This design was run with a modified .lib file in place of the original IHP SG13G2 PDK's. Gate delays, capacitances and power were changed (see the excerpt below), so these are not the results of the original IHP SG13G2. The PDK's .lef, .gds and wire RC files are unchanged.

===== src/rtl/ma_stage_pkg.sv =====
// Shared core definitions for the memory-access stage and its MA/WB latch.
package ma_stage_pkg;
  localparam int WORD_W     = 32;
  localparam int REG_ADDR_W = 4;
  localparam logic [REG_ADDR_W-1:0] LINK_REG = 4'd15;

  typedef enum logic [1:0] {IDLE, WAIT, DONE} maState_e;

  // Fields carried across the MA/WB boundary.
  typedef struct packed {
    logic                  isWb;
    logic                  isCall;
    logic                  isLd;
    logic [REG_ADDR_W-1:0] rd;
    logic [WORD_W-1:0]     aluResult;
    logic [WORD_W-1:0]     ldResult;
    logic [WORD_W-1:0]     pc;
  } maLatch_t;
endpackage


===== src/rtl/ma_stage_if.sv =====
// Data-memory req/ack port; master is the pipeline stage, slave is the memory.
interface ma_stage_if;
  import ma_stage_pkg::*;
  logic              Mem_Req;
  logic              Mem_We;
  logic [WORD_W-1:0] Mem_Addr;
  logic [WORD_W-1:0] Mem_WData;
  logic              Mem_Ack;
  logic [WORD_W-1:0] Mem_RData;

  modport master (output Mem_Req, Mem_We, Mem_Addr, Mem_WData, input Mem_Ack, Mem_RData);
  modport slave  (input Mem_Req, Mem_We, Mem_Addr, Mem_WData, output Mem_Ack, Mem_RData);
endinterface


===== src/rtl/ma_wb_latch.sv =====
// Pipeline boundary register; control bits are zeroed on a bubble so WB never writes.
module ma_wb_latch
  import ma_stage_pkg::*;
(
  input  logic     Clk,
  input  logic     Rst_n,
  input  logic     inValid,
  input  maLatch_t inData,
  output logic     outValid,
  output maLatch_t outData
);
  always_ff @(posedge Clk) begin
    if (!Rst_n) begin
      outValid <= 1'b0;
      outData  <= '0;
    end else begin
      outValid <= inValid;
      outData  <= inData;
      if (!inValid) begin
        outData.isWb   <= 1'b0;
        outData.isCall <= 1'b0;
        outData.isLd   <= 1'b0;
      end
    end
  end
endmodule


===== src/rtl/ma_stage.sv =====
// Memory-access stage: ALU ops pass in one cycle, loads/stores hold the stage
// until the memory acks or the wait counter expires.
module ma_stage
  import ma_stage_pkg::*;
#(
  parameter int unsigned       MEM_TIMEOUT = 16,
  parameter logic [WORD_W-1:0] ERR_LDDATA  = '0
) (
  input  logic                  Clk,
  input  logic                  Rst_n,
  input  logic                  In_Valid,
  output logic                  In_Ready,
  input  logic                  In_IsLd,
  input  logic                  In_IsSt,
  input  logic                  In_IsWb,
  input  logic                  In_IsCall,
  input  logic [REG_ADDR_W-1:0] In_Rd,
  input  logic [WORD_W-1:0]     In_AluResult,
  input  logic [WORD_W-1:0]     In_Op2,
  input  logic [WORD_W-1:0]     In_Pc,
  ma_stage_if.master            mem,
  output logic                  Out_Valid,
  output logic                  IsWb,
  output logic                  IsCall,
  output logic                  IsLd,
  output logic [REG_ADDR_W-1:0] Rd,
  output logic [WORD_W-1:0]     AluResult,
  output logic [WORD_W-1:0]     LdResult,
  output logic [WORD_W-1:0]     pc_current,
  output logic                  Mem_Err
);
  localparam logic [7:0] TO_LAST = 8'(MEM_TIMEOUT - 1);

  maState_e          state, stateNxt;
  maLatch_t          hold, inFields, latchD, latchQ;
  logic              holdSt;
  logic [WORD_W-1:0] holdOp2;
  logic [7:0]        waitCnt;
  logic              memErr, latchV, isMem, accept, toHit;

  assign isMem  = In_IsLd | In_IsSt;
  assign accept = In_Ready & In_Valid;
  assign toHit  = (waitCnt == TO_LAST);

  always_comb begin
    inFields           = '0;
    inFields.isWb      = In_IsWb;
    inFields.isCall    = In_IsCall;
    inFields.isLd      = In_IsLd;
    inFields.rd        = In_Rd;
    inFields.aluResult = In_AluResult;
    inFields.pc        = In_Pc;
  end

  // DONE shares IDLE's accept rules; the held result is already in the latch.
  always_comb begin
    stateNxt = state;
    In_Ready = 1'b0;
    latchV   = 1'b0;
    latchD   = inFields;
    case (state)
      IDLE, DONE: begin
        In_Ready = 1'b1;
        latchV   = In_Valid & ~isMem;
        stateNxt = (In_Valid && isMem) ? WAIT : IDLE;
      end
      WAIT: begin
        if (mem.Mem_Ack) begin
          stateNxt        = DONE;
          latchV          = 1'b1;
          latchD          = hold;
          latchD.ldResult = hold.isLd ? mem.Mem_RData : '0;
        end else if (toHit) begin
          stateNxt        = DONE;
          latchV          = 1'b1;
          latchD          = hold;
          latchD.isWb     = 1'b0;
          latchD.ldResult = ERR_LDDATA;
        end
      end
      default: stateNxt = IDLE;
    endcase
  end

  always_ff @(posedge Clk) begin
    if (!Rst_n) begin
      state   <= IDLE;
      hold    <= '0;
      holdSt  <= 1'b0;
      holdOp2 <= '0;
      waitCnt <= '0;
      memErr  <= 1'b0;
    end else begin
      state <= stateNxt;
      if (accept && isMem) begin
        hold    <= inFields;
        holdSt  <= In_IsSt & ~In_IsLd;
        holdOp2 <= In_Op2;
        waitCnt <= '0;
        if (In_AluResult[1:0] != 2'b00) memErr <= 1'b1;
      end else if (state == WAIT) begin
        waitCnt <= waitCnt + 8'd1;
      end
      if (state == WAIT && !mem.Mem_Ack && toHit) memErr <= 1'b1;
    end
  end

  assign mem.Mem_Req   = (state == WAIT);
  assign mem.Mem_We    = (state == WAIT) & holdSt;
  assign mem.Mem_Addr  = {hold.aluResult[WORD_W-1:2], 2'b00};
  assign mem.Mem_WData = holdOp2;
  assign Mem_Err       = memErr;

  ma_wb_latch uLatch (
    .Clk     (Clk),
    .Rst_n   (Rst_n),
    .inValid (latchV),
    .inData  (latchD),
    .outValid(Out_Valid),
    .outData (latchQ)
  );

  assign IsWb       = latchQ.isWb;
  assign IsCall     = latchQ.isCall;
  assign IsLd       = latchQ.isLd;
  assign Rd         = latchQ.rd;
  assign AluResult  = latchQ.aluResult;
  assign LdResult   = latchQ.ldResult;
  assign pc_current = latchQ.pc;
endmodule

===== src/flat_wrapper.sv =====
// flat-port wrapper written by rule: the top's interface ports become plain ports
module ma_stage_flat import ma_stage_pkg::*;
#(
  parameter int unsigned       MEM_TIMEOUT = 16,
  parameter logic [WORD_W-1:0] ERR_LDDATA  = '0
)
  (Clk, Rst_n, In_Valid, In_Ready, In_IsLd, In_IsSt, In_IsWb, In_IsCall, In_Rd, In_AluResult, In_Op2, In_Pc, Out_Valid, IsWb, IsCall, IsLd, Rd, AluResult, LdResult, pc_current, Mem_Err, mem_Mem_Req, mem_Mem_We, mem_Mem_Addr, mem_Mem_WData, mem_Mem_Ack, mem_Mem_RData);
  ma_stage_if mem_i ();
  input  logic Clk;
  input  logic Rst_n;
  input  logic In_Valid;
  output logic In_Ready;
  input  logic In_IsLd;
  input  logic In_IsSt;
  input  logic In_IsWb;
  input  logic In_IsCall;
  input  logic [REG_ADDR_W-1:0] In_Rd;
  input  logic [WORD_W-1:0] In_AluResult;
  input  logic [WORD_W-1:0] In_Op2;
  input  logic [WORD_W-1:0] In_Pc;
  output logic Out_Valid;
  output logic IsWb;
  output logic IsCall;
  output logic IsLd;
  output logic [REG_ADDR_W-1:0] Rd;
  output logic [WORD_W-1:0] AluResult;
  output logic [WORD_W-1:0] LdResult;
  output logic [WORD_W-1:0] pc_current;
  output logic Mem_Err;
  output wire logic [$bits(mem_i.Mem_Req)-1:0] mem_Mem_Req;
  output wire logic [$bits(mem_i.Mem_We)-1:0] mem_Mem_We;
  output wire logic [$bits(mem_i.Mem_Addr)-1:0] mem_Mem_Addr;
  output wire logic [$bits(mem_i.Mem_WData)-1:0] mem_Mem_WData;
  input wire logic [$bits(mem_i.Mem_Ack)-1:0] mem_Mem_Ack;
  input wire logic [$bits(mem_i.Mem_RData)-1:0] mem_Mem_RData;
  assign mem_Mem_Req = mem_i.Mem_Req;
  assign mem_Mem_We = mem_i.Mem_We;
  assign mem_Mem_Addr = mem_i.Mem_Addr;
  assign mem_Mem_WData = mem_i.Mem_WData;
  assign mem_i.Mem_Ack = mem_Mem_Ack;
  assign mem_i.Mem_RData = mem_Mem_RData;
  ma_stage #(.MEM_TIMEOUT(MEM_TIMEOUT), .ERR_LDDATA(ERR_LDDATA)) u_core (.Clk(Clk), .Rst_n(Rst_n), .In_Valid(In_Valid), .In_Ready(In_Ready), .In_IsLd(In_IsLd), .In_IsSt(In_IsSt), .In_IsWb(In_IsWb), .In_IsCall(In_IsCall), .In_Rd(In_Rd), .In_AluResult(In_AluResult), .In_Op2(In_Op2), .In_Pc(In_Pc), .mem(mem_i), .Out_Valid(Out_Valid), .IsWb(IsWb), .IsCall(IsCall), .IsLd(IsLd), .Rd(Rd), .AluResult(AluResult), .LdResult(LdResult), .pc_current(pc_current), .Mem_Err(Mem_Err));
endmodule

===== config.mk =====
export PLATFORM = ihp-sg13g2
export DESIGN_NAME = ma_stage_flat
export DESIGN_NICKNAME = d
export VERILOG_FILES = /design/src/rtl/ma_stage_pkg.sv /design/src/rtl/ma_stage_if.sv /design/src/rtl/ma_wb_latch.sv /design/src/rtl/ma_stage.sv /design/src/flat_wrapper.sv
export SDC_FILE = /design/constraint.sdc
export NUM_CORES = 1
export LEC_CHECK = 0
export BUFFER_PORTS_ARGS = -buffer_cell sg13g2_buf_2
export CAP_MARGIN = 5
export CORE_UTILIZATION = 30
export DETAILED_ROUTE_END_ITERATION = 7
export GPL_TIMING_DRIVEN = 0
export LIB_FILES = /design/modified/sg13g2_stdcell_typ_1p20V_25C.lib
export PLACE_DENSITY = 0.51
export SLEW_MARGIN = 15
export SYNTH_ARGS = -nofsm -noshare
export SYNTH_HDL_FRONTEND = slang
export SYNTH_SLANG_ARGS = --single-unit
export TNS_END_PERCENT = 10

===== constraint.sdc =====
create_clock -name Clk -period 2 [get_ports Clk]
set_input_delay 0.4 -clock Clk [delete_from_list [all_inputs] [get_ports Clk]]
set_output_delay 0.4 -clock Clk [all_outputs]
set_load 0.02 [all_outputs]

===== ihp-sg13g2_excerpts/config.mk =====
# Some lines of ihp-sg13g2/config.mk
# A value set with ?= is a default, which the design's own settings replace.
export DONT_USE_CELLS += \
sg13g2_lgcp_1 \
sg13g2_sighold \
sg13g2_slgcp_1 \
sg13g2_dfrbp_2
export IO_PLACER_V ?= Metal2
export IO_PLACER_H ?= Metal3
export CORE_MARGIN ?= 17.5
export PLACE_DENSITY ?= 0.65
export MIN_ROUTING_LAYER    ?= Metal2
export MAX_ROUTING_LAYER    ?= Metal5

===== ihp-sg13g2_excerpts/tech.lef =====
# Some lines of ihp-sg13g2/lef/sg13g2_tech.lef
LAYER Metal1
  TYPE ROUTING ;
  DIRECTION HORIZONTAL ;
  PITCH 0.42 ;
  WIDTH 0.16 ;
END Metal1
LAYER Metal2
  TYPE ROUTING ;
  DIRECTION VERTICAL ;
  PITCH 0.48 ;
  WIDTH 0.20 ;
END Metal2
LAYER Metal3
  TYPE ROUTING ;
  DIRECTION HORIZONTAL ;
  PITCH 0.42 ;
  WIDTH 0.20 ;
END Metal3
LAYER Metal4
  TYPE ROUTING ;
  DIRECTION VERTICAL ;
  PITCH 0.48 ;
  WIDTH 0.20 ;
END Metal4
LAYER Metal5
  TYPE ROUTING ;
  DIRECTION HORIZONTAL ;
  PITCH 0.42 ;
  WIDTH 0.20 ;
END Metal5
# Some lines of ihp-sg13g2/lef/sg13g2_stdcell.lef
SITE CoreSite
  CLASS CORE ;
  SIZE 0.48 BY 3.78 ;
END CoreSite

===== ihp-sg13g2_excerpts/setRC.tcl =====
# Some lines of ihp-sg13g2/setRC.tcl
# Resistance in kohm and capacitance in pF, per um of wire. Final timing uses extracted values instead.
set_layer_rc -layer Metal2 -resistance 2.53519E-03 -capacitance 1.69121E-04
set_layer_rc -layer Metal3 -resistance 1.54329E-03 -capacitance 1.82832E-04
set_layer_rc -layer Metal4 -resistance 6.31424E-04 -capacitance 1.66454E-04
set_layer_rc -layer Metal5 -resistance 6.84051E-04 -capacitance 8.57431E-05
set_wire_rc -signal -resistance 2.07259E-03 -capacitance 1.73072E-04
set_wire_rc -clock -resistance 2.48603E-03 -capacitance 1.44812E-04

===== ihp-sg13g2_excerpts/modified/cells.lib =====
/* modified .lib (not the original values) */
/* An excerpt, not the whole library; the values are the modified ones that the flow read. Cells:
   for some kinds of gate, the type with the most total area after synthesis of the first run. Some
   cells of the worst setup path after synthesis of the first run are included. Delay tables are
   given for some arcs of that path, cut to the rows and columns near its slews and loads. Of an
   arc's conditions, only those that set its delay on the path are kept. The other tables are
   samples, cut to their first index points. Everything else is left out. */
/* /design/modified/sg13g2_stdcell_typ_1p20V_25C.lib (modified) */
library (sg13g2_stdcell_typ_1p20V_25C) {
  delay_model : table_lookup;
  capacitive_load_unit (1,pf);
  leakage_power_unit : "1pW";
  time_unit : "1ns";
  voltage_unit : "1V";
  input_threshold_pct_fall : 50;
  input_threshold_pct_rise : 50;
  nom_voltage : 1.2;
  output_threshold_pct_fall : 50;
  output_threshold_pct_rise : 50;
  slew_lower_threshold_pct_fall : 20;
  slew_lower_threshold_pct_rise : 20;
  slew_upper_threshold_pct_fall : 80;
  slew_upper_threshold_pct_rise : 80;
  power_lut_template (POWER_7x7ds1) {
    variable_1 : input_transition_time;
    variable_2 : total_output_net_capacitance;
  }
  lu_table_template (TIMING_DELAY_7x7ds1) {
    variable_1 : input_net_transition;
    variable_2 : total_output_net_capacitance;
  }
  power_lut_template (passive_POWER_7x1ds1) {
    variable_1 : input_transition_time;
  }
  cell (sg13g2_a21oi_1) {
    area : 9.072;
    cell_leakage_power : 154.544;
    pin (Y) {
      direction : "output";
      function : "!((A1*A2)+B1)";
      timing () {
        related_pin : "A1";
        timing_sense : negative_unate;
        timing_type : combinational;
        cell_rise (TIMING_DELAY_7x7ds1) {
          index_1 ("0.0186, 0.0966, 0.174");
          index_2 ("0.001, 0.0234, 0.039");
          values ( \
            "0.050663, 0.192999, 0.290235", \
            "0.0784596, 0.228055, 0.325749", \
            "0.0936755, 0.257528, 0.356465" \
          );
        }
      }
    }
    pin (A1) {
      direction : "input";
      capacitance : 0.00322489;
    }
    pin (A2) {
      direction : "input";
      capacitance : 0.00326295;
    }
    pin (B1) {
      direction : "input";
      capacitance : 0.00307977;
    }
  }
  cell (sg13g2_and2_1) {
    area : 9.072;
    cell_leakage_power : 133.482;
    pin (X) {
      direction : "output";
      function : "(A*B)";
      timing () {
        related_pin : "B";
        timing_sense : positive_unate;
        timing_type : combinational;
        cell_fall (TIMING_DELAY_7x7ds1) {
          index_1 ("0.0186, 0.0966, 0.174");
          index_2 ("0.001, 0.0234");
          values ( \
            "0.0639026, 0.122684", \
            "0.101261, 0.161218", \
            "0.125696, 0.187055" \
          );
        }
      }
    }
    pin (A) {
      direction : "input";
      capacitance : 0.00190692;
    }
    pin (B) {
      direction : "input";
      capacitance : 0.00190209;
    }
  }
  cell (sg13g2_buf_16) {
    area : 45.36;
    pin (X) {
      direction : "output";
      function : "A";
      timing () {
        related_pin : "A";
        timing_sense : positive_unate;
        timing_type : combinational;
        cell_rise (TIMING_DELAY_7x7ds1) {
          index_1 ("0.0186, 0.0966");
          index_2 ("0.001, 0.3744, 0.624");
          values ( \
            "0.0598875, 0.139038, 0.186183", \
            "0.100163, 0.18059, 0.227636" \
          );
        }
      }
    }
    pin (A) {
      direction : "input";
      capacitance : 0.0175614;
    }
  }
  cell (sg13g2_buf_8) {
    area : 23.5872;
    cell_leakage_power : 824.301;
    pin (X) {
      direction : "output";
      function : "A";
      timing () {
        related_pin : "A";
        timing_sense : positive_unate;
        timing_type : combinational;
        cell_rise (TIMING_DELAY_7x7ds1) {
          index_1 ("0.0186, 0.0966");
          index_2 ("0.001, 0.1872");
          values ( \
            "0.0597813, 0.137721", \
            "0.100236, 0.179434" \
          );
        }
      }
    }
    pin (A) {
      direction : "input";
      capacitance : 0.00882275;
    }
  }
  cell (sg13g2_dfrbpq_1) {
    area : 48.9888;
    cell_leakage_power : 423.728;
    pin (Q) {
      direction : "output";
      function : "IQ";
      timing () {
        related_pin : "CLK";
        timing_sense : non_unate;
        timing_type : rising_edge;
        cell_rise (TIMING_DELAY_7x7ds1) {
          index_1 ("0.0186, 0.0966");
          index_2 ("0.001, 0.0234, 0.039");
          values ( \
            "0.123486, 0.175029, 0.209249", \
            "0.153168, 0.205165, 0.239476" \
          );
        }
      }
    }
    pin (CLK) {
      direction : "input";
      capacitance : 0.00199417;
      internal_power () {
        rise_power (passive_POWER_7x1ds1) {
          index_1 ("0.0186, 0.0966");
          values ( \
            "0.0151341, 0.0146049" \
          );
        }
      }
    }
    pin (D) {
      direction : "input";
      capacitance : 0.00102213;
    }
    pin (RESET_B) {
      direction : "input";
      capacitance : 0.0036624;
    }
    ff (IQ,IQN) {
      clear : "RESET_B'";
      clocked_on : "CLK";
      next_state : "D";
    }
  }
  cell (sg13g2_inv_1) {
    area : 5.4432;
    cell_leakage_power : 83.1642;
    pin (Y) {
      direction : "output";
      function : "!(A)";
      timing () {
        related_pin : "A";
        timing_sense : negative_unate;
        timing_type : combinational;
        cell_rise (TIMING_DELAY_7x7ds1) {
          index_1 ("0.0186, 0.0966, 0.174");
          index_2 ("0.001, 0.0234, 0.039");
          values ( \
            "0.0238551, 0.0984804, 0.148639", \
            "0.0462067, 0.14776, 0.199917", \
            "0.0573728, 0.186795, 0.245035" \
          );
        }
      }
    }
    pin (A) {
      direction : "input";
      capacitance : 0.00232263;
    }
  }
  cell (sg13g2_mux2_1) {
    area : 18.144;
    cell_leakage_power : 275.9;
    pin (X) {
      direction : "output";
      function : "(!S*A0)+(S*A1)";
      timing () {
        related_pin : "S";
        timing_sense : negative_unate;
        timing_type : combinational;
        when : "(A0 * !A1)";
        cell_fall (TIMING_DELAY_7x7ds1) {
          index_1 ("0.0186, 0.0966, 0.174");
          index_2 ("0.001, 0.0234, 0.039");
          values ( \
            "0.133063, 0.196497, 0.231179", \
            "0.165112, 0.228477, 0.263276", \
            "0.185535, 0.248787, 0.283729" \
          );
        }
      }
      internal_power () {
        related_pin : "S";
        rise_power (POWER_7x7ds1) {
          index_1 ("0.0186, 0.0966");
          index_2 ("0.001, 0.0234, 0.039");
          values ( \
            "0.0114367, 0.0119163, 0.0119509", \
            "0.0113216, 0.0117769, 0.0118505" \
          );
        }
      }
    }
    pin (A0) {
      direction : "input";
      capacitance : 0.00228005;
    }
    pin (A1) {
      direction : "input";
      capacitance : 0.00236538;
    }
    pin (S) {
      direction : "input";
      capacitance : 0.00414125;
    }
  }
  cell (sg13g2_nand3_1) {
    area : 9.072;
    cell_leakage_power : 89.8003;
    pin (Y) {
      direction : "output";
      function : "!(A*B*C)";
      timing () {
        related_pin : "A";
        timing_sense : negative_unate;
        timing_type : combinational;
        cell_rise (TIMING_DELAY_7x7ds1) {
          index_1 ("0.0186, 0.0966");
          index_2 ("0.001, 0.0234, 0.039");
          values ( \
            "0.0251062, 0.0875995, 0.129973", \
            "0.0483083, 0.129721, 0.173457" \
          );
        }
      }
      internal_power () {
        related_pin : "C";
        rise_power (POWER_7x7ds1) {
          index_1 ("0.0186, 0.0966, 0.174");
          index_2 ("0.001, 0.0234");
          values ( \
            "0.00284061, 0.00285501", \
            "0.00258418, 0.00272614", \
            "0.00265651, 0.00265801" \
          );
        }
      }
    }
    pin (A) {
      direction : "input";
      capacitance : 0.00224622;
    }
    pin (B) {
      direction : "input";
      capacitance : 0.0023474;
    }
    pin (C) {
      direction : "input";
      capacitance : 0.00232375;
    }
  }
  cell (sg13g2_nor2b_1) {
    area : 9.072;
    cell_leakage_power : 157.612;
    pin (Y) {
      direction : "output";
      function : "!(A+!B_N)";
    }
    pin (A) {
      direction : "input";
      capacitance : 0.00239725;
    }
    pin (B_N) {
      direction : "input";
      capacitance : 0.00185806;
    }
  }
  cell (sg13g2_nor2b_2) {
    area : 12.7008;
    pin (Y) {
      direction : "output";
      function : "!(A+!B_N)";
      timing () {
        related_pin : "B_N";
        timing_sense : positive_unate;
        timing_type : combinational;
        cell_rise (TIMING_DELAY_7x7ds1) {
          index_1 ("0.0186, 0.0966, 0.174");
          index_2 ("0.001, 0.0468, 0.078");
          values ( \
            "0.0691304, 0.188304, 0.267326", \
            "0.102594, 0.221872, 0.301145", \
            "0.12481, 0.244786, 0.324028" \
          );
        }
      }
    }
    pin (A) {
      direction : "input";
      capacitance : 0.00465075;
    }
    pin (B_N) {
      direction : "input";
      capacitance : 0.00219799;
    }
  }
  cell (sg13g2_o21ai_1) {
    area : 9.072;
    cell_leakage_power : 134.238;
    pin (Y) {
      direction : "output";
      function : "!((A1+A2)*B1)";
      timing () {
        related_pin : "A1";
        timing_sense : negative_unate;
        timing_type : combinational;
        cell_rise (TIMING_DELAY_7x7ds1) {
          index_1 ("0.0186, 0.0966");
          index_2 ("0.001, 0.0234");
          values ( \
            "0.0614942, 0.205737", \
            "0.0877204, 0.235549" \
          );
        }
      }
    }
    pin (A1) {
      direction : "input";
      capacitance : 0.00242752;
    }
    pin (A2) {
      direction : "input";
      capacitance : 0.00240523;
    }
    pin (B1) {
      direction : "input";
      capacitance : 0.00231093;
    }
  }
  cell (sg13g2_or2_1) {
    area : 9.072;
    cell_leakage_power : 95.3628;
    pin (X) {
      direction : "output";
      function : "(A+B)";
      timing () {
        related_pin : "A";
        timing_sense : positive_unate;
        timing_type : combinational;
        cell_rise (TIMING_DELAY_7x7ds1) {
          index_1 ("0.0186, 0.0966, 0.174");
          index_2 ("0.001, 0.0234, 0.039");
          values ( \
            "0.0450934, 0.0978728, 0.132619", \
            "0.0748243, 0.128022, 0.162811", \
            "0.0939976, 0.147891, 0.182647" \
          );
        }
      }
    }
    pin (A) {
      direction : "input";
      capacitance : 0.00232062;
    }
    pin (B) {
      direction : "input";
      capacitance : 0.00215929;
    }
  }
  cell (sg13g2_tiehi) {
    area : 7.2576;
    cell_leakage_power : 76.0666;
    pin (L_HI) {
      direction : "output";
      function : "1";
    }
  }
  cell (sg13g2_xor2_1) {
    area : 14.5152;
    cell_leakage_power : 146.005;
    pin (X) {
      direction : "output";
      function : "(A^B)";
      timing () {
        related_pin : "A";
        timing_sense : non_unate;
        timing_type : combinational;
        cell_rise (TIMING_DELAY_7x7ds1) {
          index_1 ("0.0186, 0.0966, 0.174");
          index_2 ("0.001, 0.0234, 0.039");
          values ( \
            "0.0704714, 0.2288, 0.33724", \
            "0.104808, 0.26852, 0.377312", \
            "0.12582, 0.301956, 0.411659" \
          );
        }
      }
    }
    pin (A) {
      direction : "input";
      capacitance : 0.00580272;
    }
    pin (B) {
      direction : "input";
      capacitance : 0.00518697;
    }
  }
}

# results with the modified .lib
==> Use of the excerpt's cells after synthesis of the first run <==
{ "synth_cells_by_type": {"columns": ["cell_type", "n", "total_area_um2"], "rows": [
  ["dfrbpq_1", 219, 10728.5],
  ["nand3_1", 209, 1896.0],
  ["mux2_1", 68, 1233.8],
  ["and2_1", 105, 952.6],
  ["o21ai_1", 71, 644.1],
  ["nor2b_1", 69, 626.0],
  ["buf_8", 26, 613.3],
  ["a21oi_1", 36, 326.6],
  ["buf_16", 7, 317.5],
  ["xor2_1", 6, 87.1],
  ["inv_1", 6, 32.7],
  ["nor2b_2", 2, 25.4],
  ["or2_1", 1, 9.1],
  ["tiehi", 1, 7.3],
  ["other types (19)", 268, 2569.2],
  ["all cells", 1094, 20069.0]
]} }

==> Worst setup path after synthesis of the first run, arc by arc <==
Ideal clock, no wire load.
{ "synth_launch": {"kind": "input-to-reg", "port_arrival_ns": 0.4000} }
{ "synth_path_arcs": {"columns": ["cell_type", "arc", "edge_in_out", "input_slew_ns", "output_load_pF", "cell_delay_ns", "out_arrival_ns"], "rows": [
  ["nor2b_2", "B_N -> Y", "rise -> rise", 0.0000, 0.0090, 0.0819, 0.4819],
  ["buf_8", "A -> X", "rise -> rise", 0.0495, 0.0161, 0.0822, 0.5641],
  ["nor2b_2", "B_N -> Y", "rise -> rise", 0.0247, 0.0090, 0.0925, 0.6566],
  ["buf_8", "A -> X", "rise -> rise", 0.0498, 0.0448, 0.0944, 0.7510],
  ["buf_16", "A -> X", "rise -> rise", 0.0394, 0.1130, 0.0944, 0.8454],
  ["buf_16", "A -> X", "rise -> rise", 0.0455, 0.0418, 0.0824, 0.9279],
  ["mux2_1", "S -> X", "rise -> fall", 0.0273, 0.0019, 0.1391, 1.0670],
  ["and2_1", "B -> X", "fall -> fall", 0.0308, 0.0010, 0.0698, 1.1368]
]} }
{ "synth_capture": {"arrival_ns": 1.1368, "required_ns": 1.9077, "slack_ns": 0.7709} }

# results with the modified .lib
==> key figures, run 1 <==
Outcome
  – Status: finished, final reports clean

Synth
  – Post-Syn Instances: 1,094
  – Syn avg cell area: 18.3 um^2
  – Seq cells post-synth: 219
  – Sequential share of the synthesized area: 53.5%
  – Post-Syn Area: 20,100 um^2
  – Yosys warns: 1
  – Number of distinct library cells after synthesis: 33

Layout
  – Count of non-filler cells in the finished layout: 1,745
  – Filler cells: 4,206
  – Syn-to-layout area delta: 32.1%
  – # nets final: 1,886
  – Core Util, Final: 39.9%
  – Share of cells above drive strength 1: 24.1%
  – N_diodes: 0
  – Commonest non-fill, non-tap cells in the layout: buf_2, dfrbpq_1, tiehi
  – Most common library cell in the layout ignoring fill and taps: buf_2

STA
  – Final Hold Fails: 0
  – Final setup fails: 0
  – Skew final: 0.0143 ns
  – RSZ-0062 raised after global routing: no
  – Crit path time final: 1.87 ns
  – Max frequency: 535 MHz
  – Slew margin rel.: 79.7%
  – Worst slew pin tran: 0.509 ns
  – Max-fanout violation count: 0
  – Final Max Slew Viols: 0
  – Period utilisation layout: 93.5%

Drt
  – Routed WL: 52,900 um
  – Antenna-violating nets left: 0
  – DR iter-0 viols: 498
  – WL/cell: 30.3 um
  – Residual DRC: 0
  – Total number of vias: 9,235
  – DRT Pass-1 Iters: 5
  – Average vias per placed instance: 5.29

Setup path
  – Worst path arrival time: 1.47 ns
  – CP Capture Type: output pin
  – Max FO, Critical Path: 8
  – R2R cell count: 10
  – Critical path class: flop to output pin
  – Worst r2r src: u_core.state[0]
  – CP Capture Point: mem_Mem_We
  – R2R Path End: u_core.hold[14]
  – Worst EP required: 1.60 ns
  – Setup crit start: u_core.state[0]
  – CP Launch Type: flop
  – Flop2flop setup slack: 0.21 ns

Global routing
  – Global-route wire length before repair: 76,200 um
  – Congestion Overflow GR: 0
  – Largest net degree at the start of global routing: 9
  – Vias in the first global route: 9,821
  – Initial antenna violation count: 0
  – GRT Util Overall: 7.78%

Floorplan
  – Ports: 312
  – Initial Util: 30.2%
  – Core outline area: 66,400 um^2
  – Site row count: 68
  – Die Area: 86,200 um^2
  – Chip height: 294 um
  – Width of the chip: 294 um
  – Tap Count: 0

Worst hold path
  – Worst hold stages: 2
  – Worst Hold Class: input pin to flop

CTS
  – Clock root buffer: buf_8
  – Clock buffer depth: 3
  – TritonCTS Buffers: 33
  – Worst-path clk slew: 0.03 ns
  – CTS H-tree depth: 2
  – Clk sinks: 219
  – CTS tree: built
  – Later-pin clock latency in the skew report: 0.34 ns
  – Post-CTS Setup Repair Bufs: 0

Pwr
  – Leak: 3.37 uW
  – Pint: 11,300 uW
  – Power share of the clock group: 25.7%
  – Combinational share of power: 9.1%
  – Pwr Total: 13,200 uW
  – Switching share of total power: 13.9%
  – Sequential power share: 65.3%
  – PD cells: 497 nW/um^2
  – Peak VDD IR: 0.00860 V
  – Switching Power: 1840 uW

Placed design
  – Final Wtd Congestion: 0.506
  – Inst Count DP: 1,711
  – I/O Buffers: 308
  – Dpl hpwl: 42,300 um

Flow run
  – Max-cap violations: 0
==> metrics by stage <==
stage                     area (um^2)  setup slack [ns]  hold WS, ns  setup TNS (ns)
after CTS                       26500            0.0561        0.170               0
final                           26500             0.130        0.207               0
after global routing            26500           0.00408        0.161               0
after floorplan                 21700             0.771        0.210               0
after detailed placement        25100            -0.208        0.247           -5.26
after global placement          24500             0.590        0.242               0
==> metal layers <==
metal	up-vias	track usage [%]	wire length [um]
Metal1	4968	-	-
Metal3	136	12.8	24100
Metal2	4131	18.9	27600
Metal5	-	0	0
Metal4	0	0	1130
==> logic make-up after synthesis <==
family          count (synthesis)  share of synthesized area [%]
simple gates                  548                           25.8
flops                         219                           53.5
buf+inv                       139                           8.95
compound gates                110                           5.03
mux                            68                           6.15
xor+xnor                        8                          0.579
other cells                     2                         0.0723
==> what timing repair did <==
| item | in CTS | in global routing |
|---|---|---|
| setup endpoints to repair | 2 | 0 |
| hold buffers | 0 | 0 |
| resized for setup | 3 | 0 |
==> power by group through the flow <==
stage	registers (uW)	logic (uW)	clock network, uW
floorplan	8730	640	0
global placement	8660	1150	0
detailed placement	8670	1200	0
CTS	8600	1210	3460
global route	8610	1310	3620
finish	8600	1190	3380
==> synthesized netlist by cell type (all sizes together) <==
cell      n  area [um^2]
dfrbpq  219        10700
buf     132         1760
inv       7         39.9
nor2     11         79.8
a221oi    1         14.5
and4      2         29.0
or2       1         9.07
nor4      1         21.8
tielo     1         7.26
nand2b   35          318
nor3      1         9.07
tiehi     1         7.26
xor2      6         87.1
nand3   209         1900
a21o      1         12.7
xnor2     2         29.0
mux2     68         1230
a21oi    36          327
and3     68          864
a22oi     1         10.8
nor2b    71          651
nand4     4         43.5
and2    106          963
o21ai    71          644
nand2    39          287
==> worst min-delay path by stage <==
stage                           from                         end  slack (ns)
finish              mem_Mem_RData[0]   u_core.uLatch.outData[32]        0.21
CTS                 mem_Mem_RData[5]   u_core.uLatch.outData[37]        0.17
global placement    u_core.hold[101]  u_core.uLatch.outData[101]        0.24
global route        mem_Mem_RData[5]   u_core.uLatch.outData[37]        0.16
floorplan           u_core.hold[102]  u_core.uLatch.outData[102]        0.21
detailed placement  u_core.hold[101]  u_core.uLatch.outData[101]        0.25
==> flip-flops by register name, indices dropped and copies added (netlist names) <==
| register | cells |
|---|---|
| u_core.holdSt | 1 |
| u_core.hold | 41 |
| u_core.mem.Mem_Addr | 30 |
| u_core.Mem_Err | 1 |
| u_core.uLatch.outData | 103 |
| u_core.mem.Mem_WData | 32 |
| u_core.uLatch.outValid | 1 |
| u_core.state | 2 |
| u_core.waitCnt | 8 |
==> final cells by class <==
cell class                 instances  area [um^2]  share of cell area (%)
sequential                       219        10700                    40.5
multi-input combinational        734         7530                    28.4
timing repair buffer             398         3460                    13.0
buffer                           132         1760                    6.62
tie                              221         1600                    6.05
clock buffer                      33         1390                    5.24
inverter                           7         39.9                   0.151
clock inverter                     1         10.9                  0.0411
==> critical path, cell delays in order (launching register included) <==
cell and delay, ns:
dfrbpq_1 0.17, nor2b_1 0.09, buf_2 0.12, buf_8 0.10, buf_4 0.14, buf_2 0.13, buf_2 0.16, and2_1 0.12
buf_2 0.11
Power figures use the tool's default switching activity.
==> inputs of run 2 (changes only) <==
--- a/config.mk
+++ b/config.mk
@@ -9,9 +9,9 @@
 export CAP_MARGIN = 5
 export CORE_UTILIZATION = 30
 export DETAILED_ROUTE_END_ITERATION = 7
-export GPL_TIMING_DRIVEN = 0
 export LIB_FILES = /design/modified/sg13g2_stdcell_typ_1p20V_25C.lib
 export PLACE_DENSITY = 0.51
+export REMOVE_ABC_BUFFERS = 1
 export SLEW_MARGIN = 15
 export SYNTH_ARGS = -nofsm -noshare
 export SYNTH_HDL_FRONTEND = slang
# results with the modified .lib
==> run 2 against run 1 <==
  * Critical path depth down 4
  * Final cell count down 4.2%
  * Utilization down 1.8 points
  * Wire length down 11%
  * Clock power about the same
  * Total power down 1.1%
  * Sequential power about the same
  * Critical path type unchanged
  * Largest cell class unchanged
  * Largest power group unchanged
  * Highest routed layer unchanged
==> key figures, run 2 (synthesis gave the netlist of run 1 again) <==
STA
  – Period utilisation layout: 88.4%
  – Hold Slack: 0.205 ns
  – Crit path time final: 1.77 ns
  – RSZ-0062 raised after global routing: no
  – Max-fanout violation count: 0
  – Skew final: 0.0111 ns
  – Max frequency: 565 MHz
  – Worst slew pin tran: 0.276 ns
  – Final setup fails: 0
  – Final Hold Fails: 0
  – Slew margin rel.: 89.0%
  – Final Max Slew Viols: 0

Setup path
  – CP Launch Type: flop
  – Critical path class: flop to output pin
  – Worst r2r src: u_core.state[0]
  – Most used cell, CP: buf_1
  – Cell Chain, Critical Path: nor2b_2, buf_1, buf_1, buf_2
  – Worst EP required: 1.60 ns
  – R2R Path End: u_core.uLatch.outData[95]
  – Setup crit start: u_core.state[0]
  – CP Capture Point: mem_Mem_Req
  – Flop2flop setup slack: 0.57 ns
  – CP Capture Type: output pin
  – Worst path arrival time: 1.37 ns
  – Worst path max stage delay: 0.28 ns
  – Max FO, Critical Path: 8
  – Critical Path Slowest Stage Cell: buf_1
  – R2R cell count: 7

Layout
  – Largest register by flop count: u_core.uLatch.outData
  – Max FFs per register: 103
  – N_diodes: 0
  – Multi-input gate area: 7530 um^2
  – Commonest non-fill, non-tap cells in the layout: buf_2, dfrbpq_1, tiehi
  – Filler cells: 4,247
  – # nets final: 1,812
  – Syn-to-layout area delta: 26.2%
  – Register Area: 10,700 um^2
  – Share of cells above drive strength 1: 22.4%
  – Most common library cell in the layout ignoring fill and taps: buf_2
  – Design area: 25,300 um^2

Pwr
  – Combinational share of power: 8.1%
  – Sequential power share: 66.0%
  – Switching share of total power: 13.6%
  – Leak: 3.44 uW
  – PD cells: 515 nW/um^2
  – Pint: 11,200 uW
  – Power share of the clock group: 25.9%
  – Switching Power: 1780 uW
  – Peak VDD IR: 0.0169 V

Global routing
  – Congestion Overflow GR: 0
  – Vias in the first global route: 9,445
  – Global-route wire length before repair: 69,000 um
  – Largest net degree at the start of global routing: 9
  – Initial antenna violation count: 0
  – GRT Util Overall: 6.94%

CTS
  – Clock root buffer: buf_8
  – Later-pin clock latency in the skew report: 0.34 ns
  – Worst-path clk slew: 0.03 ns
  – Clk sinks: 219
  – CTS H-tree depth: 2
  – CTS tree: built
  – Clock buffer depth: 3
  – TritonCTS Buffers: 33
  – Post-CTS Setup Repair Bufs: 0

Floorplan
  – Core outline area: 66,400 um^2
  – Initial Util: 30.2%
  – Width of the chip: 294 um
  – Chip height: 294 um
  – Site row count: 68
  – Die Area: 86,200 um^2
  – Tap Count: 0
  – Ports: 312

Flow run
  – Max-cap violations: 0

Drt
  – DRT Pass-1 Iters: 4
  – WL/cell: 28.1 um
  – Antenna-violating nets left: 0
  – Routed WL: 46,900 um
  – Average vias per placed instance: 5.22
  – Total number of vias: 8,726
  – DR iter-0 viols: 407
  – Residual DRC: 0

Outcome
  – Status: finished, final reports clean

Worst hold path
  – Worst Hold Class: input pin to flop
  – Worst hold stages: 2

Placed design
  – I/O Buffers: 309
  – Post-DP Area: 23,900 um^2
  – Dpl hpwl: 37,100 um
  – Final Wtd Congestion: 0.573
## run 2: area by class of cell
cell class | instances | area share (%)
tie cells | 221 | 6.34
clock inverters | 1 | 0.0430
multi-input cells | 734 | 29.8
inverters | 7 | 0.158
repair buffers | 456 | 15.9
clock buffers | 33 | 5.48
flip-flops and latches | 219 | 42.4
## run 2: per-stage QoR
stage          TNS [ns]  cells  power [uW]  util (%)  worst slack [ns]
6_report              0   1671       13000      38.1             0.232
5_1_grt               0   1671       13400      38.1            0.0599
4_1_cts               0   1671       13100      38.1             0.163
3_5_place_dp          0   1637        9740      36.0             0.325
3_3_place_gp          0   1636        9730      36.0             0.351
2_1_floorplan   -139.37   1181        9290         -             -1.24
## run 2: worst min-delay path by stage
stage	start	end
after detailed placement	u_core.hold[102]	u_core.uLatch.outData[102]
after global placement	u_core.hold[102]	u_core.uLatch.outData[102]
after floorplan	u_core.hold[102]	u_core.uLatch.outData[102]
after CTS	mem_Mem_RData[15]	u_core.uLatch.outData[47]
final	mem_Mem_RData[27]	u_core.uLatch.outData[59]
after global routing	mem_Mem_RData[19]	u_core.uLatch.outData[51]
## run 2: timing repair
item,CTS,global route
resized for setup,1,0
setup endpoints to repair,1,0
hold buffers,0,0
## run 2: power groups by stage
stage / logic, uW / registers (uW) / clock network (uW)
2_1_floorplan: 531 / 8760 / 0
3_3_place_gp: 1060 / 8670 / 0
3_5_place_dp: 1060 / 8670 / 0
4_1_cts: 1070 / 8600 / 3440
5_1_grt: 1170 / 8620 / 3610
6_report: 1060 / 8600 / 3370
## run 2: critical path: cells and delay by family (launching register included)
| family | cells | cell delay, ns |
|---|---|---|
| buffers and inverters | 3 | 0.63 |
| DFF | 1 | 0.17 |
| and+or+nand+nor | 1 | 0.24 |
## run 2: metal layers
| layer | up-vias | global-route usage (%) | wire (um) | part of all wire [%] |
|---|---|---|---|---|
| Metal1 | 4800 | - | - | - |
| Metal2 | 3844 | 15.4 | 23500 | 50 |
| Metal3 | 82 | 12.5 | 23000 | 49 |
| Metal4 | 0 | 0.0248 | 396 | 0.84 |
| Metal5 | - | 0 | 0 | 0 |
==> inputs of run 3 (changes only) <==
--- a/config.mk
+++ b/config.mk
@@ -11,6 +11,7 @@
 export DETAILED_ROUTE_END_ITERATION = 7
 export LIB_FILES = /design/modified/sg13g2_stdcell_typ_1p20V_25C.lib
 export PLACE_DENSITY = 0.51
+export RECOVER_POWER = 100
 export REMOVE_ABC_BUFFERS = 1
 export SLEW_MARGIN = 15
 export SYNTH_ARGS = -nofsm -noshare
# results with the modified .lib
==> run 3 against run 2 <==
  * Critical path depth stayed put
  * Sequential power is essentially flat
  * Combinational power decreased by 6%
  * Sequential cell count stayed put
  * Clock skew down 0.0011 ns
  * Fmax down 0.74%
  * Clock power about the same
  * Die area unchanged
  * Via count rose by 0.41%
  * Clock-buffer cell count unchanged
  * Critical endpoint unchanged
==> key figures, run 3 (synthesis gave the netlist of run 1 again) <==
Outcome
  – Status: finished, final reports clean

Global routing
  – Initial antenna violation count: 0
  – Global-route wire length before repair: 69,000 um
  – Vias in the first global route: 9,445
  – Congestion Overflow GR: 0
  – Largest net degree at the start of global routing: 9
  – GRT Util Overall: 6.94%

Layout
  – Most common library cell in the layout ignoring fill and taps: buf_1
  – N_diodes: 0
  – # nets final: 1,812
  – Share of cells above drive strength 1: 10.9%
  – Count of non-filler cells in the finished layout: 1,671
  – Largest register by flop count: u_core.uLatch.outData
  – Syn-to-layout area delta: 24.0%
  – Commonest non-fill, non-tap cells in the layout: buf_1, dfrbpq_1, tiehi
  – Max FFs per register: 103
  – Register Area: 10,700 um^2
  – Multi-input gate area: 7520 um^2
  – Filler cells: 4,333
  – Core Util, Final: 37.5%

Floorplan
  – Core outline area: 66,400 um^2
  – Site row count: 68
  – Tap Count: 0
  – Initial Util: 30.2%
  – Ports: 312
  – Chip height: 294 um
  – Width of the chip: 294 um
  – Die Area: 86,200 um^2

Placed design
  – Setup slack at placement: 0.325 ns
  – Inst Count DP: 1,637
  – Dpl hpwl: 37,100 um
  – I/O Buffers: 309
  – Final Wtd Congestion: 0.573

Setup path
  – CP Launch Type: flop
  – Critical Path Slowest Stage Cell: buf_1
  – Worst EP required: 1.60 ns
  – Worst path max stage delay: 0.28 ns
  – Most used cell, CP: buf_1
  – Cell Chain, Critical Path: nor2b_2, buf_1, buf_1, buf_1
  – Max FO, Critical Path: 8
  – Worst path arrival time: 1.38 ns
  – Critical path class: flop to output pin
  – CP Capture Type: output pin

CTS
  – CTS tree: built
  – TritonCTS Buffers: 33
  – Clock buffer depth: 3
  – Later-pin clock latency in the skew report: 0.34 ns
  – CTS H-tree depth: 2
  – Post-CTS Setup Repair Bufs: 0
  – Clock root buffer: buf_8
  – Worst-path clk slew: 0.03 ns
  – Clk sinks: 219

STA
  – Final Hold Fails: 0
  – Max-fanout violation count: 0
  – Skew final: 0.0100 ns
  – Worst slew pin tran: 0.349 ns
  – Period utilisation layout: 89.1%
  – Max frequency: 561 MHz
  – RSZ-0062 raised after global routing: no
  – Crit path time final: 1.78 ns
  – PnR worst setup slack: 0.218 ns
  – Hold Slack: 0.206 ns
  – Slew margin rel.: 86.1%
  – Final Max Slew Viols: 0
  – Final setup fails: 0

Drt
  – Average vias per placed instance: 5.24
  – DRT Pass-1 Iters: 4
  – Residual DRC: 0
  – Antenna-violating nets left: 0
  – DR iter-0 viols: 416
  – WL/cell: 28.0 um
  – Routed WL: 46,800 um
  – Total number of vias: 8,762

Pwr
  – Pwr Total: 13,000 uW
  – PD cells: 521 nW/um^2
  – Peak VDD IR: 0.0169 V
  – Leak: 3.44 uW

Worst hold path
  – Worst Hold Class: input pin to flop

Flow run
  – Max-cap violations: 0
run 3: cell count changes in the layout (fill, tap and decap cells not counted):
| cell | change |
|---|---|
| buf_1 | +190 |
| buf_2 | -183 |
| buf_8 | -5 |
| buf_4 | -2 |
| nor2b_1 | +2 |
| nor2b_2 | -2 |
| and2_1 | +1 |
| and2_2 | -1 |
run 3: power by group:
group          switching, uW  internal, uW  total [uW]
logic                    518           485        1000
registers               74.3          8520        8600
clock network           1180          2190        3370
run 3: final cells by class:
class | count | share of cell area, %
Multi-Input combinational cell | 734 | 30.2
Clock buffer | 33 | 5.58
Clock inverter | 1 | 0.0438
Timing Repair Buffer | 456 | 14.4
Sequential cell | 219 | 43.1
Inverter | 7 | 0.160
Tie cell | 221 | 6.45
run 3: per-stage QoR:
| stage | instance area [um^2] | setup TNS [ns] |
|---|---|---|
| floorplan | 19900 | -139.37 |
| global placement | 23900 | 0 |
| detailed placement | 23900 | 0 |
| CTS | 25300 | 0 |
| global route | 24900 | 0 |
| finish | 24900 | 0 |
run 3: final timing paths:
path,from,end,slack [ns],cells after the start
max reg2reg,u_core.state[0],u_core.hold[23],0.31,6
min reg2reg,u_core.hold[102],u_core.uLatch.outData[102],0.24,2
max,u_core.state[0],mem_Mem_Req,0.22,4
min,mem_Mem_RData[27],u_core.uLatch.outData[59],0.21,2
run 3: timing repair:
item	CTS	global route
gates resized for setup	1	0
endpoints found under the setup margin	1	0
hold buffers	0	0
run 3: critical path, delay by kind of cell, from the launching register on:
family | cells | cell delay [ns]
AND/OR/NAND/NOR | 1 | 0.23
buffers and inverters | 3 | 0.65
flip-flops | 1 | 0.16
run 3: layer usage:
layer | global-route usage, % | routed length, um | vias up
Metal1 | - | - | 4801
Metal2 | 15.4 | 23500 | 3886
Metal3 | 12.5 | 23000 | 75
Metal4 | 0.0248 | 272 | 0
Metal5 | 0 | 0 | -
